<file path="src/rtl/ama_riscv_hazard_ctrl_pkg.sv">
// ama_riscv_hazard_ctrl_pkg: shared FSM encoding and register-file constants for the hazard controller
package ama_riscv_hazard_ctrl_pkg;
  typedef enum logic [1:0] {
    RESET    = 2'd0,
    RUN      = 2'd1,
    FLUSH2   = 2'd2,
    MEM_WAIT = 2'd3
  } hz_state_t;
  localparam logic [4:0] RF_X0_ZERO = 5'd0;
endpackage

</file>
<file path="src/rtl/ama_riscv_sat_counter.sv">
// ama_riscv_sat_counter: event counter that sticks at all-ones instead of wrapping
module ama_riscv_sat_counter #(
  parameter int W = 32
) (
  input  logic         clk,
  input  logic         rst_n,
  input  logic         inc,
  output logic [W-1:0] cnt
);
  // count up on inc until every bit is set
  always_ff @(posedge clk or negedge rst_n)
    if (!rst_n) cnt <= '0;
    else if (inc && cnt != '1) cnt <= cnt + 1'b1;
endmodule

</file>
<file path="src/rtl/ama_riscv_hazard_ctrl.sv">
// ama_riscv_hazard_ctrl: load-use / taken-branch / DMEM-wait pipeline control with stall and flush counters
module ama_riscv_hazard_ctrl
  import ama_riscv_hazard_ctrl_pkg::*;
#(
  parameter int CNT_W = 32
) (
  input  logic             clk,
  input  logic             rst_n,
  input  logic [4:0]       rs1_id,
  input  logic [4:0]       rs2_id,
  input  logic             rs1_used_id,
  input  logic             rs2_used_id,
  input  logic [4:0]       rd_ex,
  input  logic             reg_we_ex,
  input  logic             load_inst_ex,
  input  logic             load_inst_mem,
  input  logic             branch_taken_ex,
  input  logic             dmem_ready,
  output logic             pc_we,
  output logic             if_id_we,
  output logic             if_id_clear,
  output logic             id_ex_we,
  output logic             id_ex_clear,
  output logic             ex_mem_we,
  output logic [CNT_W-1:0] stall_cnt,
  output logic [CNT_W-1:0] flush_cnt
);
  hz_state_t state, state_nxt;
  logic load_use, mem_wait, rst_st, frz, flush, stall;
  assign load_use = load_inst_ex && reg_we_ex && rd_ex != RF_X0_ZERO &&
                    ((rs1_used_id && rs1_id == rd_ex) || (rs2_used_id && rs2_id == rd_ex));
  assign mem_wait = load_inst_mem && !dmem_ready;
  assign rst_st   = state == RESET;
  // freeze wins over everything; a pending branch waits in EX until DMEM answers
  assign frz   = !rst_st && (mem_wait || (state == MEM_WAIT && !dmem_ready));
  assign flush = !rst_st && !frz && branch_taken_ex;
  assign stall = !rst_st && !frz && !flush && load_use;
  assign pc_we       = !rst_st && !frz && !stall;
  assign if_id_we    = pc_we;
  assign id_ex_we    = !rst_st && !frz;
  assign ex_mem_we   = id_ex_we;
  // FLUSH2 squashes the one wrong-path fetch still in flight from IMEM
  assign if_id_clear = rst_st || flush || (state == FLUSH2 && !frz);
  assign id_ex_clear = rst_st || flush || stall;
  // next-state selection
  always_comb
    state_nxt = frz ? MEM_WAIT : flush ? FLUSH2 : RUN;
  // state register; RESET is left on the first edge after rst_n rises
  always_ff @(posedge clk or negedge rst_n)
    if (!rst_n) state <= RESET;
    else state <= state_nxt;
  ama_riscv_sat_counter #(.W(CNT_W)) u_stall_cnt (
    .clk   (clk),
    .rst_n (rst_n),
    .inc   (!rst_st && !pc_we),
    .cnt   (stall_cnt)
  );
  ama_riscv_sat_counter #(.W(CNT_W)) u_flush_cnt (
    .clk   (clk),
    .rst_n (rst_n),
    .inc   (flush),
    .cnt   (flush_cnt)
  );
endmodule

</file>
<file path="config.mk">
export PLATFORM = ihp-sg13g2
export DESIGN_NAME = ama_riscv_hazard_ctrl
export DESIGN_NICKNAME = d
export VERILOG_FILES = /design/src/rtl/ama_riscv_hazard_ctrl_pkg.sv /design/src/rtl/ama_riscv_sat_counter.sv /design/src/rtl/ama_riscv_hazard_ctrl.sv
export SDC_FILE = /design/constraint.sdc
export NUM_CORES = 1
export LEC_CHECK = 0
export BUFFER_PORTS_ARGS = -buffer_cell sg13g2_buf_2
export CORE_MARGIN = 22
export CORE_UTILIZATION = 40
export DETAILED_ROUTE_END_ITERATION = 10
export GPL_TIMING_DRIVEN = 0
export PLACE_DENSITY = 0.76
export SYNTH_ARGS = -nofsm -noshare
export SYNTH_HDL_FRONTEND = slang
export SYNTH_SLANG_ARGS = --single-unit
</file>
<file path="constraint.sdc">
create_clock -name clk -period 1.6 [get_ports clk]
set_input_delay 0.16 -clock clk [delete_from_list [all_inputs] [get_ports clk]]
set_output_delay 0.16 -clock clk [all_outputs]
set_load 0.05 [all_outputs]
</file>
==> After elaboration in Yosys (flattened, before gate mapping) <==
Cells that the tools add are included.
{ "classes": {"n_div": 0, "mux": 2, "n_lt_le_gt_ge": 0, "addsub": 2, "n_eq_ne": 6, "shifts": 0, "n_reduce_logical": 30, "bitwise_logic": 0, "mul": 0} }
{ "op_table": {"columns": ["op", "count"], "rows": [
  ["32-bit by 1-bit adder with 32-bit output (second input constant)", 2],
  ["32-bit inequality test (second input constant)", 2],
  ["1-bit logical AND", 17],
  ["5-bit equality test", 2],
  ["1-bit logical NOT", 6],
  ["1-bit logical OR", 5],
  ["5-bit nonzero test", 1],
  ["2-bit equality test (second input constant)", 2],
  ["2-bit two-way mux", 2],
  ["2-bit logical NOT", 1]
]} }
{ "word_totals": {"latchBits": 0, "n_memories": 0, "input_bits": 24, "mem_bits_ro": 0, "ff_bits": 66, "out_inout_bits": 70, "ramBits": 0} }

==> Depth between registers and ports, before layout <==
Gate-level depths: netlist (run 1).
{ "depth": {"ltp_word": 15, "depth_mapped": 9} }

==> Cells and area by module <==
A second synthesis (run 1) with hierarchy kept.
{ "unflattened": {"cells_unflattened": 340, "area_unflattened_um2": 6092.6} }
{ "by_module_without_submodules": {"columns": ["mod", "seq_area_each_um2", "cells_per_inst", "area_each_um2", "instances"], "rows": [
  ["ama_riscv_sat_counter", 1567.6, 150, 2794.1, 2],
  ["ama_riscv_hazard_ctrl", 98.0, 40, 504.3, 1]
]} }

==> Worst setup path after synthesis (run 1) <==
Ideal clock, no wire load.
{ "synth_path": {"path_kind": "register to output", "from": "register state[1]", "to": "output port pc_we", "path_slack_ns": -0.085, "required_ns": 1.440, "path_buffers": 1, "arrival_ns": 1.525, "path_stages_with_launch": 6, "cell_sequence": "dfrbpq_1 a21o_1 and2_1 nor2_1 nor2b_1 buf_1"} }
{ "synth_between": {"elab_chain_len": 12} }
{ "synth_lines": {"columns": ["item", "line_no", "text"], "rows": [
  ["from (decl)", "ama_riscv_hazard_ctrl.sv:28", "hz_state_t state, state_nxt;"],
  ["from (signal assigned)", "ama_riscv_hazard_ctrl.sv:51", "else state <= state_nxt;"],
  ["2-bit equality test", "ama_riscv_hazard_ctrl.sv:35", "assign frz = !rst_st && (mem_wait || (state == MEM_WAIT && !dmem_ready));"],
  ["1-bit logical AND", "ama_riscv_hazard_ctrl.sv:35", null],
  ["1-bit logical OR", "ama_riscv_hazard_ctrl.sv:35", null],
  ["1-bit logical AND", "ama_riscv_hazard_ctrl.sv:35", null],
  ["1-bit logical NOT", null, null],
  ["1-bit logical AND (*)", null, null],
  ["named net ex_mem_we", "ama_riscv_hazard_ctrl.sv:24", "output logic ex_mem_we,"],
  ["1-bit logical AND", "ama_riscv_hazard_ctrl.sv:36", "assign flush = !rst_st && !frz && branch_taken_ex;"],
  ["1-bit logical NOT", "ama_riscv_hazard_ctrl.sv:37", "assign stall = !rst_st && !frz && !flush && load_use;"],
  ["1-bit logical AND (2 in series)", "ama_riscv_hazard_ctrl.sv:37", null],
  ["1-bit logical NOT", "ama_riscv_hazard_ctrl.sv:38", "assign pc_we = !rst_st && !frz && !stall;"],
  ["1-bit logical AND (*)", "ama_riscv_hazard_ctrl.sv:38", null],
  ["to (decl)", "ama_riscv_hazard_ctrl.sv:19", "output logic pc_we,"]
]} }
Mark *: on every way through the listed nets, which the timed path passes. The rest lies on a longest branch.

==> Worst setup path in the final report (run 1) <==
{ "layout_path": {"from": "register u_stall_cnt.cnt[20]", "to": "register u_stall_cnt.cnt[6]"} }
{ "layout_between": {"elab_chain_len": 2} }
{ "layout_lines": {"columns": ["item", "line_no", "text"], "rows": [
  ["from (decl)", "ama_riscv_sat_counter.sv:8", "output logic [W-1:0] cnt"],
  ["from (signal assigned)", "ama_riscv_sat_counter.sv:13", "else if (inc && cnt != '1) cnt <= cnt + 1'b1;"],
  ["32-bit inequality test", "ama_riscv_sat_counter.sv:13", null],
  ["1-bit logical AND", "ama_riscv_sat_counter.sv:13", null]
]} }
Every way passes these cells.
A chain may end at the register's enable or synchronous reset.

==> flow_summary.json, run 1 <==
{
  "finalCritPeriodShare_pct": 99.45,
  "drt_first_iter_violations": 91,
  "syn_to_final_growth_pct": 26.62,
  "wl_metal4_um": 220,
  "wl_metal2_um": 7110,
  "start_util_pct": 41.60,
  "power_density_nw_per_um2": 607.7,
  "period_needed_ns": 1.591,
  "intPower_mw": 3.444,
  "ys.flop_type": "dfrbpq_1",
  "yosysTopAreaCell": "dfrbpq_1",
  "die_y_um": 165.4,
  "clock.fmax_mhz": 628.4,
  "yosys.cell_count.top_type": "dfrbpq_1",
  "drv_fanout": 1,
  "cts.sinks": 66,
  "grt_start_max_net_pins": 17,
  "ys_types": 30,
  "yosysSeqAreaShare_pct": 54.83,
  "synth_area_um2": 5897,
  "dp_hpwl_um": 9427,
  "first_global_vias": 2755,
  "p_seq_share_pct": 56.4,
  "clockBufferDepth": 2,
  "yosysTopAreaCellShare_pct": 54.83,
  "nFillCells": 778,
  "crit_path_start_kind": "flip-flop",
  "crit_required_ns": 1.81,
  "drtAntennaViolNets": 0,
  "pwr-share-comb_pct": 15.8,
  "cts_buffers": 17,
  "maxCapViolCount": 0,
  "io_pins": 94,
  "grt-ovfl-total": 0,
  "postSynthCellCount": 314,
  "synthTopCellsByCount": "66 x dfrbpq_1, 35 x xnor2_1, 28 x xor2_1, 26 x nand2_1, 22 x inv_1",
  "coreArea_um2": 14170,
  "insertion_delay_ns": 0.33,
  "htree_levels": 4,
  "grt_antenna_before_repair": 0,
  "ir_worst_vdd_mv": 8.704,
  "violations": "max-fanout violations",
  "metal3_length_um": 4750,
  "design_area_um2": 7466,
  "dieArea_um2": 27360,
  "setup_tns_ns": 0,
  "layout-drive-gt1-share_pct": 30.15,
  "setup_viol": 0,
  "switching_power_mw": 1.093,
  "wire_per_inst_um": 26.21,
  "crit_path_frequent_cell": "buf_2",
  "cp_top_family": "simple AND/OR/NAND/NOR gates",
  "syn_nets": 338,
  "num_tap_cells": 0,
  "final_max_slew_viol_count": 0,
  "crit_fanout": 8,
  "remaining_drc_errors": 0,
  "top_layer": "Metal4",
  "firstDrtPassIters": 4,
  "cts_tree": "built",
  "end_kind": "flip-flop",
  "drt_wl_total_um": 12080,
  "worstMarginPinSlew_ns": 0.3254,
  "run_status": "finished, violations left",
  "port_buffers": 93,
  "dp_cells": 420,
  "critPathBufInv": 4,
  "vias": 2628,
  "worstPathArrival_ns": 1.80,
  "clkPwrFrac_pct": 27.7,
  "crit_chain": "and4_1 -> nand4_1 -> nor4_2 -> or3_1 -> buf_2 -> buf_4 -> buf_2 -> buf_8 -> nor2_1 -> xnor2_1",
  "rows": 31,
  "final_nets": 473,
  "diodes": 0,
  "ys_warn_count": 1,
  "worstSetupPathType": "flip-flop to flip-flop",
  "finClkSkew_ns": 0.002927,
  "p_leak_nw": 465.3,
  "synth.avg_cell_area_um2": 18.78,
  "slowest_delay_ns": 0.23,
  "vias_per_cell": 5.701,
  "place.gp.congestion": 0.5157,
  "slew_headroom_pct": 87.02,
  "grt_pass1_wl_um": 18840,
  "hold_path.class": "primary input to flip-flop",
  "swShare_pct": 24.08,
  "die_width_um": 165.4,
  "placed_area_um2": 6840,
  "stdcell_count": 461,
  "ys_ff_latch": 66,
  "clk_pin_slew_worst_paths_ns": 0.03,
  "synth_area_leaders": "dfrbpq_1 55%, xnor2_1 8.6%, xor2_1 6.9%",
  "grt_util_all_layers_pct": 6.348,
  "hold_viol_final": 0,
  "crit_slowest_cell": "dfrbpq_1",
  "clockRootBuffer": "buf_4"
}
==> tightest hold or removal path, stage by stage <==
cell and delay, ns:
buf_2 0.07, inv_1 0.05, a21oi_1 0.06
==> flip-flops by register name, indices dropped and copies added, names as in the netlist <==
signal           count
u_flush_cnt.cnt     32
u_stall_cnt.cnt     32
state                2
==> routing by layer <==
layer   GRT usage [%]  up-vias
Metal5              0        -
Metal1              -     1413
Metal3          8.965       41
Metal4         0.1697        0
Metal2          17.28     1174
==> power groups by stage <==
stage	registers [mW]	logic, mW	clock network (mW)
detailed placement	2.58	0.715	0
global placement	2.56	0.696	0
CTS	2.56	0.725	1.28
floorplan	2.83	0.195	0
global route	2.58	0.772	1.36
finish	2.56	0.719	1.26
==> repair_timing <==
item,CTS,global route
resized for setup,7,15
hold buffers,0,0
cloned,0,0
endpoints found under the setup margin,14,27
setup buffers,7,5
pin swaps,7,12
==> logic make-up after synthesis <==
family,synth area share (%)
DFF,54.83
buffers and inverters,2.954
muxes,1.538
AOI/OAI and AO/OA,3.476
xor gates and xnor gates,15.51
and+or+nand+nor,21.69
==> final cells by class <==
cell class                      instances  area, um^2  area share (%)
Timing Repair Buffer                  118        1058           14.17
Clock buffer                           17       391.9           5.249
Clock inverter                         14       76.20           1.021
Sequential cell                        66        3246           43.48
Buffer                                  5       39.92          0.5346
Inverter                               22       119.8           1.604
Multi-Input combinational cell        219        2535           33.95
==> final timing paths <==
kind	from	endpoint	slack, ns	cells after the start
hold reg to reg	u_stall_cnt.cnt[12]$_DFFE_PN0P_	u_stall_cnt.cnt[12]$_DFFE_PN0P_	0.28	1
setup reg to reg	u_stall_cnt.cnt[20]$_DFFE_PN0P_	u_stall_cnt.cnt[6]$_DFFE_PN0P_	0.009	10
setup / recovery	u_stall_cnt.cnt[20]$_DFFE_PN0P_	u_stall_cnt.cnt[6]$_DFFE_PN0P_	0.009	10
hold / removal	branch_taken_ex	state[1]$_DFF_PN0_	0.05	3
min in group asynchronous	rst_n	u_stall_cnt.cnt[7]$_DFFE_PN0P_	0.18	2
max in group asynchronous	rst_n	u_flush_cnt.cnt[24]$_DFFE_PN0P_	0.88	4
==> layout by cell type (no fill, tap or decap), types with 5 or more instances in the layout <==
cell type and count:
mux2_1 5, buf_2 96, xor2_1 28, nand4_1 12
xnor2_1 35, and2_1 6, nor4_1 13, nor3_1 14
a21oi_1 5, inv_1 36, buf_1 24, nor2_1 13
dfrbpq_1 59, or2_1 5, nand2_1 24, dfrbpq_2 7
nand3_1 18, buf_8 17, a21o_1 5
==> through the flow <==
step	total power [mW]	utilization (%)	hold slack (ns)	setup WS, ns
after floorplan	3.021	-	0.2570	0.003386
after global placement	3.261	47.59	0.2782	-0.07177
after detailed placement	3.290	48.26	0.2791	-0.3014
after CTS	4.564	52.06	0.04314	0.02553
after global routing	4.709	52.68	0.05523	-0.06856
final	4.538	52.68	0.05141	0.008771
(Power assumes the default switching activity.)
==> inputs of run 2 (changes only) <==
--- a/config.mk
+++ b/config.mk
@@ -6,7 +6,8 @@
 export NUM_CORES = 1
 export LEC_CHECK = 0
 export BUFFER_PORTS_ARGS = -buffer_cell sg13g2_buf_2
-export CORE_MARGIN = 22
+export CAP_MARGIN = 30
+export CORE_MARGIN = 20
 export CORE_UTILIZATION = 40
 export DETAILED_ROUTE_END_ITERATION = 10
 export GPL_TIMING_DRIVEN = 0
==> run 2 against run 1 <==
Effect of this change:
- the run still ends with max-fanout violations unresolved
- setup slack better by 0.050 ns
- register-to-register slack better by 0.05 ns
- sequential power hardly changed
- critical path depth is 3 lower
- highest routed layer unchanged
==> flow_summary.json, run 2 (synthesis results as in run 1) <==
{
  "dp_hpwl_um": 9296,
  "hp-start": "branch_taken_ex",
  "place_ws_ns": -0.3374,
  "top_layer": "Metal4",
  "crit_fanout": 7,
  "run_status": "finished, violations left",
  "grt_util_all_layers_pct": 6.493,
  "worstSetupPathType": "flip-flop to flip-flop",
  "finClkSkew_ns": 0.004412,
  "grt_pass1_wl_um": 18810,
  "clockBufferDepth": 2,
  "period_needed_ns": 1.541,
  "layout-drive-gt1-share_pct": 29.27,
  "first_global_vias": 2804,
  "mostFrequentLayoutCells": "97 x buf_2, 62 x dfrbpq_1, 36 x inv_1, 35 x xnor2_1, 31 x buf_1",
  "final_nets": 480,
  "grt_start_max_net_pins": 17,
  "worstPathArrival_ns": 1.76,
  "crit_required_ns": 1.82,
  "worst_hold_slack_ns": 0.06361,
  "drv_fanout": 1,
  "coreArea_um2": 14170,
  "start_util_pct": 41.60,
  "firstDrtPassIters": 4,
  "clk_pin_slew_worst_paths_ns": 0.03,
  "stdcell_count": 468,
  "clock.fmax_mhz": 649.0,
  "insertion_delay_ns": 0.34,
  "p_leak_nw": 458.2,
  "r2r_setup_slack_ns": 0.06,
  "slew_headroom_pct": 90.33,
  "syn_to_final_growth_pct": 27.51,
  "biggestRegsByFlops": "u_flush_cnt.cnt: 32 flops, u_stall_cnt.cnt: 32 flops, state: 2 flops",
  "hold_path.class": "primary input to flip-flop",
  "fin_ws_ns": 0.05905,
  "final_max_slew_viol_count": 0,
  "nFillCells": 793,
  "power_density_nw_per_um2": 606.1,
  "metal3_length_um": 4750,
  "cts_buffers": 17,
  "dp_cells": 422,
  "place.gp.congestion": 0.5207,
  "grt_antenna_before_repair": 0,
  "num_tap_cells": 0,
  "remaining_drc_errors": 0,
  "r2r_end": "u_stall_cnt.cnt[31]$_DFFE_PN0P_",
  "violations": "max-fanout violations",
  "setup_viol": 0,
  "wire_per_inst_um": 26.10,
  "maxCapViolCount": 0,
  "placed_area_um2": 6855,
  "reg2reg_depth": 7,
  "final_common_cell": "buf_2",
  "htree_levels": 4,
  "rows": 31,
  "wl_metal2_um": 7119,
  "design_area_um2": 7519,
  "cts_tree": "built",
  "crit_path_start_kind": "flip-flop",
  "multiInputGateArea_um2": 2538,
  "diodes": 0,
  "dieArea_um2": 26050,
  "drt_first_iter_violations": 121,
  "die_y_um": 161.4,
  "hold_depth": 3,
  "drt_wl_total_um": 12210,
  "port_buffers": 93,
  "drtAntennaViolNets": 0,
  "p_total_mw": 4.557,
  "setup_tns_ns": 0,
  "vias": 2720,
  "grt-ovfl-total": 0,
  "wl_metal4_um": 344,
  "whs_endpoint": "state[1]$_DFF_PN0_",
  "clockRootBuffer": "buf_4",
  "utilization_pct": 53.05,
  "hold_viol_final": 0,
  "vias_per_cell": 5.812,
  "register_area_um2": 3241,
  "io_pins": 94,
  "finalCritPeriodShare_pct": 96.31,
  "die_width_um": 161.4,
  "postCtsHoldBufs": 0,
  "reg2reg_from": "u_stall_cnt.cnt[5]$_DFFE_PN0P_",
  "worstMarginPinSlew_ns": 0.2425,
  "ir_worst_vdd_mv": 6.194,
  "cts.sinks": 66,
  "end_kind": "flip-flop"
}
-- run 2: cell count changes in the layout (fill, tap and decap cells not counted), sizes merged --
cell and delta:
buf +7
-- run 2: final cells by class --
class | count | area share, %
timing repair buffer | 125 | 14.79
inverter | 22 | 1.593
multi-input combinational | 219 | 33.76
clock inverter | 14 | 1.014
buffer | 5 | 0.5309
clock buffer | 17 | 5.212
sequential | 66 | 43.10
-- run 2: worst max-delay path, cell delays in order (launching register included) --
cell      delay (ns)
dfrbpq_1        0.23
nand4_1         0.13
or3_2           0.23
buf_1           0.14
or2_2           0.18
nor4_2          0.21
nor2b_1         0.19
a21o_1          0.13
-- run 2: what timing repair did --
item	CTS	global route
gates cloned	0	0
gates resized for setup	7	14
pin swaps	7	8
setup buffers	7	10
setup endpoints to repair	15	33
-- run 2: power breakdown --
part,switching (mW),internal [mW]
Sequential,0.126,2.44
Combinational,0.487,0.233
Clock,0.496,0.779
-- run 2: worst max-delay path by stage --
stage,from,endpoint,slack [ns],cells after the start
finish,u_stall_cnt.cnt[5]$_DFFE_PN0P_,u_stall_cnt.cnt[31]$_DFFE_PN0P_,0.06,7
global route,u_stall_cnt.cnt[3]$_DFFE_PN0P_,u_stall_cnt.cnt[31]$_DFFE_PN0P_,-0.03,7
CTS,u_stall_cnt.cnt[17]$_DFFE_PN0P_,u_stall_cnt.cnt[6]$_DFFE_PN0P_,0.005,10
detailed placement,rd_ex[2],u_stall_cnt.cnt[7]$_DFFE_PN0P_,-0.34,11
global placement,rd_ex[2],u_stall_cnt.cnt[7]$_DFFE_PN0P_,-0.08,9
floorplan,u_flush_cnt.cnt[1]$_DFFE_PN0P_,u_flush_cnt.cnt[25]$_DFFE_PN0P_,0.003,6
-- run 2: metal layers --
layer,up-vias,global-route usage (%)
Metal5,-,0
Metal4,0,0.1747
Metal3,60,8.925
Metal2,1233,18.01
Metal1,1427,-
==> inputs of run 3 (changes only) <==
--- a/config.mk
+++ b/config.mk
@@ -12,6 +12,7 @@
 export DETAILED_ROUTE_END_ITERATION = 10
 export GPL_TIMING_DRIVEN = 0
 export PLACE_DENSITY = 0.76
+export REMOVE_ABC_BUFFERS = 1
 export SYNTH_ARGS = -nofsm -noshare
 export SYNTH_HDL_FRONTEND = slang
 export SYNTH_SLANG_ARGS = --single-unit
==> constraint.sdc (replaced) <==
create_clock -name clk -period 1.5 [get_ports clk]
set_input_delay 0.15 -clock clk [delete_from_list [all_inputs] [get_ports clk]]
set_output_delay 0.15 -clock clk [all_outputs]
set_load 0.05 [all_outputs]
==> run 3 against run 2 <==
Effect of this change:
- the flow still finishes with violations (max-fanout violations)
- sequential share of layout area increased by 0.36 points
- design area decreased by 0.82%
- hold slack got worse by 0.016 ns
- critical path depth down 1
- sequential cell count unchanged
- combinational power grew 5.6%
- sequential power increased by 6%
- die area is the same
- largest power group unchanged
==> flow_summary.json, run 3 (synthesis results as in run 1) <==
{
  "clkPwrFrac_pct": 28.0,
  "power_density_nw_per_um2": 648.5,
  "vias_per_cell": 5.713,
  "hold_path.class": "primary input to flip-flop",
  "fin_ws_ns": 0.04051,
  "pwr-share-comb_pct": 15.7,
  "postCtsHoldBufs": 0,
  "coreArea_um2": 14170,
  "setup_tns_ns": 0,
  "crit_required_ns": 1.71,
  "period_needed_ns": 1.459,
  "die_width_um": 161.4,
  "cp_top_family": "simple AND/OR/NAND/NOR gates",
  "cts.sinks": 66,
  "mostFrequentLayoutCells": "95 x buf_2, 62 x dfrbpq_1, 36 x inv_1, 35 x xnor2_1, 28 x xor2_1",
  "firstDrtPassIters": 4,
  "grt_util_all_layers_pct": 6.128,
  "grt_pass1_wl_um": 17790,
  "diodes": 0,
  "final_nets": 472,
  "remaining_drc_errors": 0,
  "intPower_mw": 3.660,
  "crit_slowest_cell": "or4_1",
  "crit_path_start_kind": "flip-flop",
  "metal3_length_um": 4758,
  "wl_metal4_um": 100,
  "io_pins": 94,
  "slew_headroom_pct": 86.81,
  "worstMarginPinSlew_ns": 0.3308,
  "switching_power_mw": 1.175,
  "clockBufferDepth": 2,
  "place_ws_ns": -0.2362,
  "vias": 2628,
  "wire_per_inst_um": 25.66,
  "crit_chain": "nand4_1 -> or4_1 -> or2_2 -> nor4_2 -> nor2b_1 -> a21o_1",
  "clockRootBuffer": "buf_4",
  "dp_cells": 413,
  "rsz0062_at_grt": "yes",
  "place.gp.congestion": 0.5381,
  "cts_buffers": 17,
  "utilization_pct": 52.61,
  "first_global_vias": 2563,
  "drv_fanout": 1,
  "hold_viol_final": 0,
  "start_util_pct": 41.60,
  "port_buffers": 93,
  "grt_antenna_before_repair": 0,
  "cts_tree": "built",
  "swShare_pct": 24.30,
  "run_status": "finished, violations left",
  "rows": 31,
  "finalCritPeriodShare_pct": 97.30,
  "wl_metal2_um": 6945,
  "p_leak_nw": 464.3,
  "end_kind": "flip-flop",
  "dp_hpwl_um": 8909,
  "critPathBufInv": 0,
  "finClkSkew_ns": 0.006891,
  "maxCapViolCount": 0,
  "worstSetupPathType": "flip-flop to flip-flop",
  "clock.fmax_mhz": 685.2,
  "ir_worst_vdd_mv": 7.655,
  "biggestRegsByFlops": "u_flush_cnt.cnt: 32 flops, u_stall_cnt.cnt: 32 flops, state: 2 flops",
  "final_max_slew_viol_count": 0,
  "dieArea_um2": 26050,
  "grt-ovfl-total": 0,
  "num_tap_cells": 0,
  "layout-drive-gt1-share_pct": 29.78,
  "slowest_delay_ns": 0.25,
  "drt_first_iter_violations": 107,
  "insertion_delay_ns": 0.33,
  "final_common_cell": "buf_2",
  "drtAntennaViolNets": 0,
  "violations": "max-fanout violations",
  "setup_viol": 0,
  "p_seq_share_pct": 56.3,
  "clk_pin_slew_worst_paths_ns": 0.03,
  "crit_fanout": 5,
  "worstPathArrival_ns": 1.67,
  "htree_levels": 4,
  "stdcell_count": 460,
  "worst_hold_slack_ns": 0.04733,
  "syn_to_final_growth_pct": 26.46,
  "grt_start_max_net_pins": 17,
  "die_y_um": 161.4,
  "drt_wl_total_um": 11810
}
[run 3: layer usage]
layer | GRT usage, % | vias up | share of wire (%)
Metal1 | - | 1409 | -
Metal2 | 16.52 | 1188 | 59
Metal3 | 8.911 | 31 | 40
Metal4 | 0 | 0 | 0.85
Metal5 | 0 | - | 0
[run 3: worst paths after layout]
check	from	to	slack (ns)	depth (start not counted)
setup reg to reg	u_stall_cnt.cnt[14]$_DFFE_PN0P_	u_stall_cnt.cnt[31]$_DFFE_PN0P_	0.04	6
hold reg to reg	u_flush_cnt.cnt[3]$_DFFE_PN0P_	u_flush_cnt.cnt[3]$_DFFE_PN0P_	0.29	1
hold / removal	branch_taken_ex	state[1]$_DFF_PN0_	0.05	3
max in group asynchronous	rst_n	u_flush_cnt.cnt[13]$_DFFE_PN0P_	0.71	4
setup / recovery	u_stall_cnt.cnt[14]$_DFFE_PN0P_	u_stall_cnt.cnt[31]$_DFFE_PN0P_	0.04	6
min in group asynchronous	rst_n	u_stall_cnt.cnt[3]$_DFFE_PN0P_	0.16	2
[run 3: area by class of cell]
type	instances	area, um^2
clock buffer	17	391.9
clock inverter	14	76.20
fill	784	6717
inverter	22	119.8
multi-input combinational	219	2556
sequential	66	3241
timing repair buffer	122	1072
[run 3: worst register-to-register path: cells and delay by family (launching register included)]
kind               cells  stage delay, ns
AOI/OAI and AO/OA      1            0.12
and+or+nand+nor        5            1.01
DFF                    1            0.21
[run 3: what timing repair did]
action,CTS,global route
setup endpoints to repair,33,45
cloned,0,0
setup buffers,4,13
pin swaps,4,12
resized for setup,8,15
[run 3: power groups by stage]
| stage | Clock, mW | Sequential, mW | Combinational (mW) |
|---|---|---|---|
| 4_1_cts | 1.38 | 2.72 | 0.761 |
| 3_3_place_gp | 0 | 2.73 | 0.731 |
| 6_report | 1.35 | 2.72 | 0.760 |
| 2_1_floorplan | 0 | 3.01 | 0.202 |
| 5_1_grt | 1.47 | 2.74 | 0.807 |
| 3_5_place_dp | 0 | 2.74 | 0.753 |
[run 3: per-stage QoR]
stage | total power, mW | cell area [um^2]
final | 4.836 | 7457
after global routing | 5.016 | 7457
after CTS | 4.866 | 7319
after detailed placement | 3.494 | 6780
after global placement | 3.465 | 6686
after floorplan | 3.213 | 5842
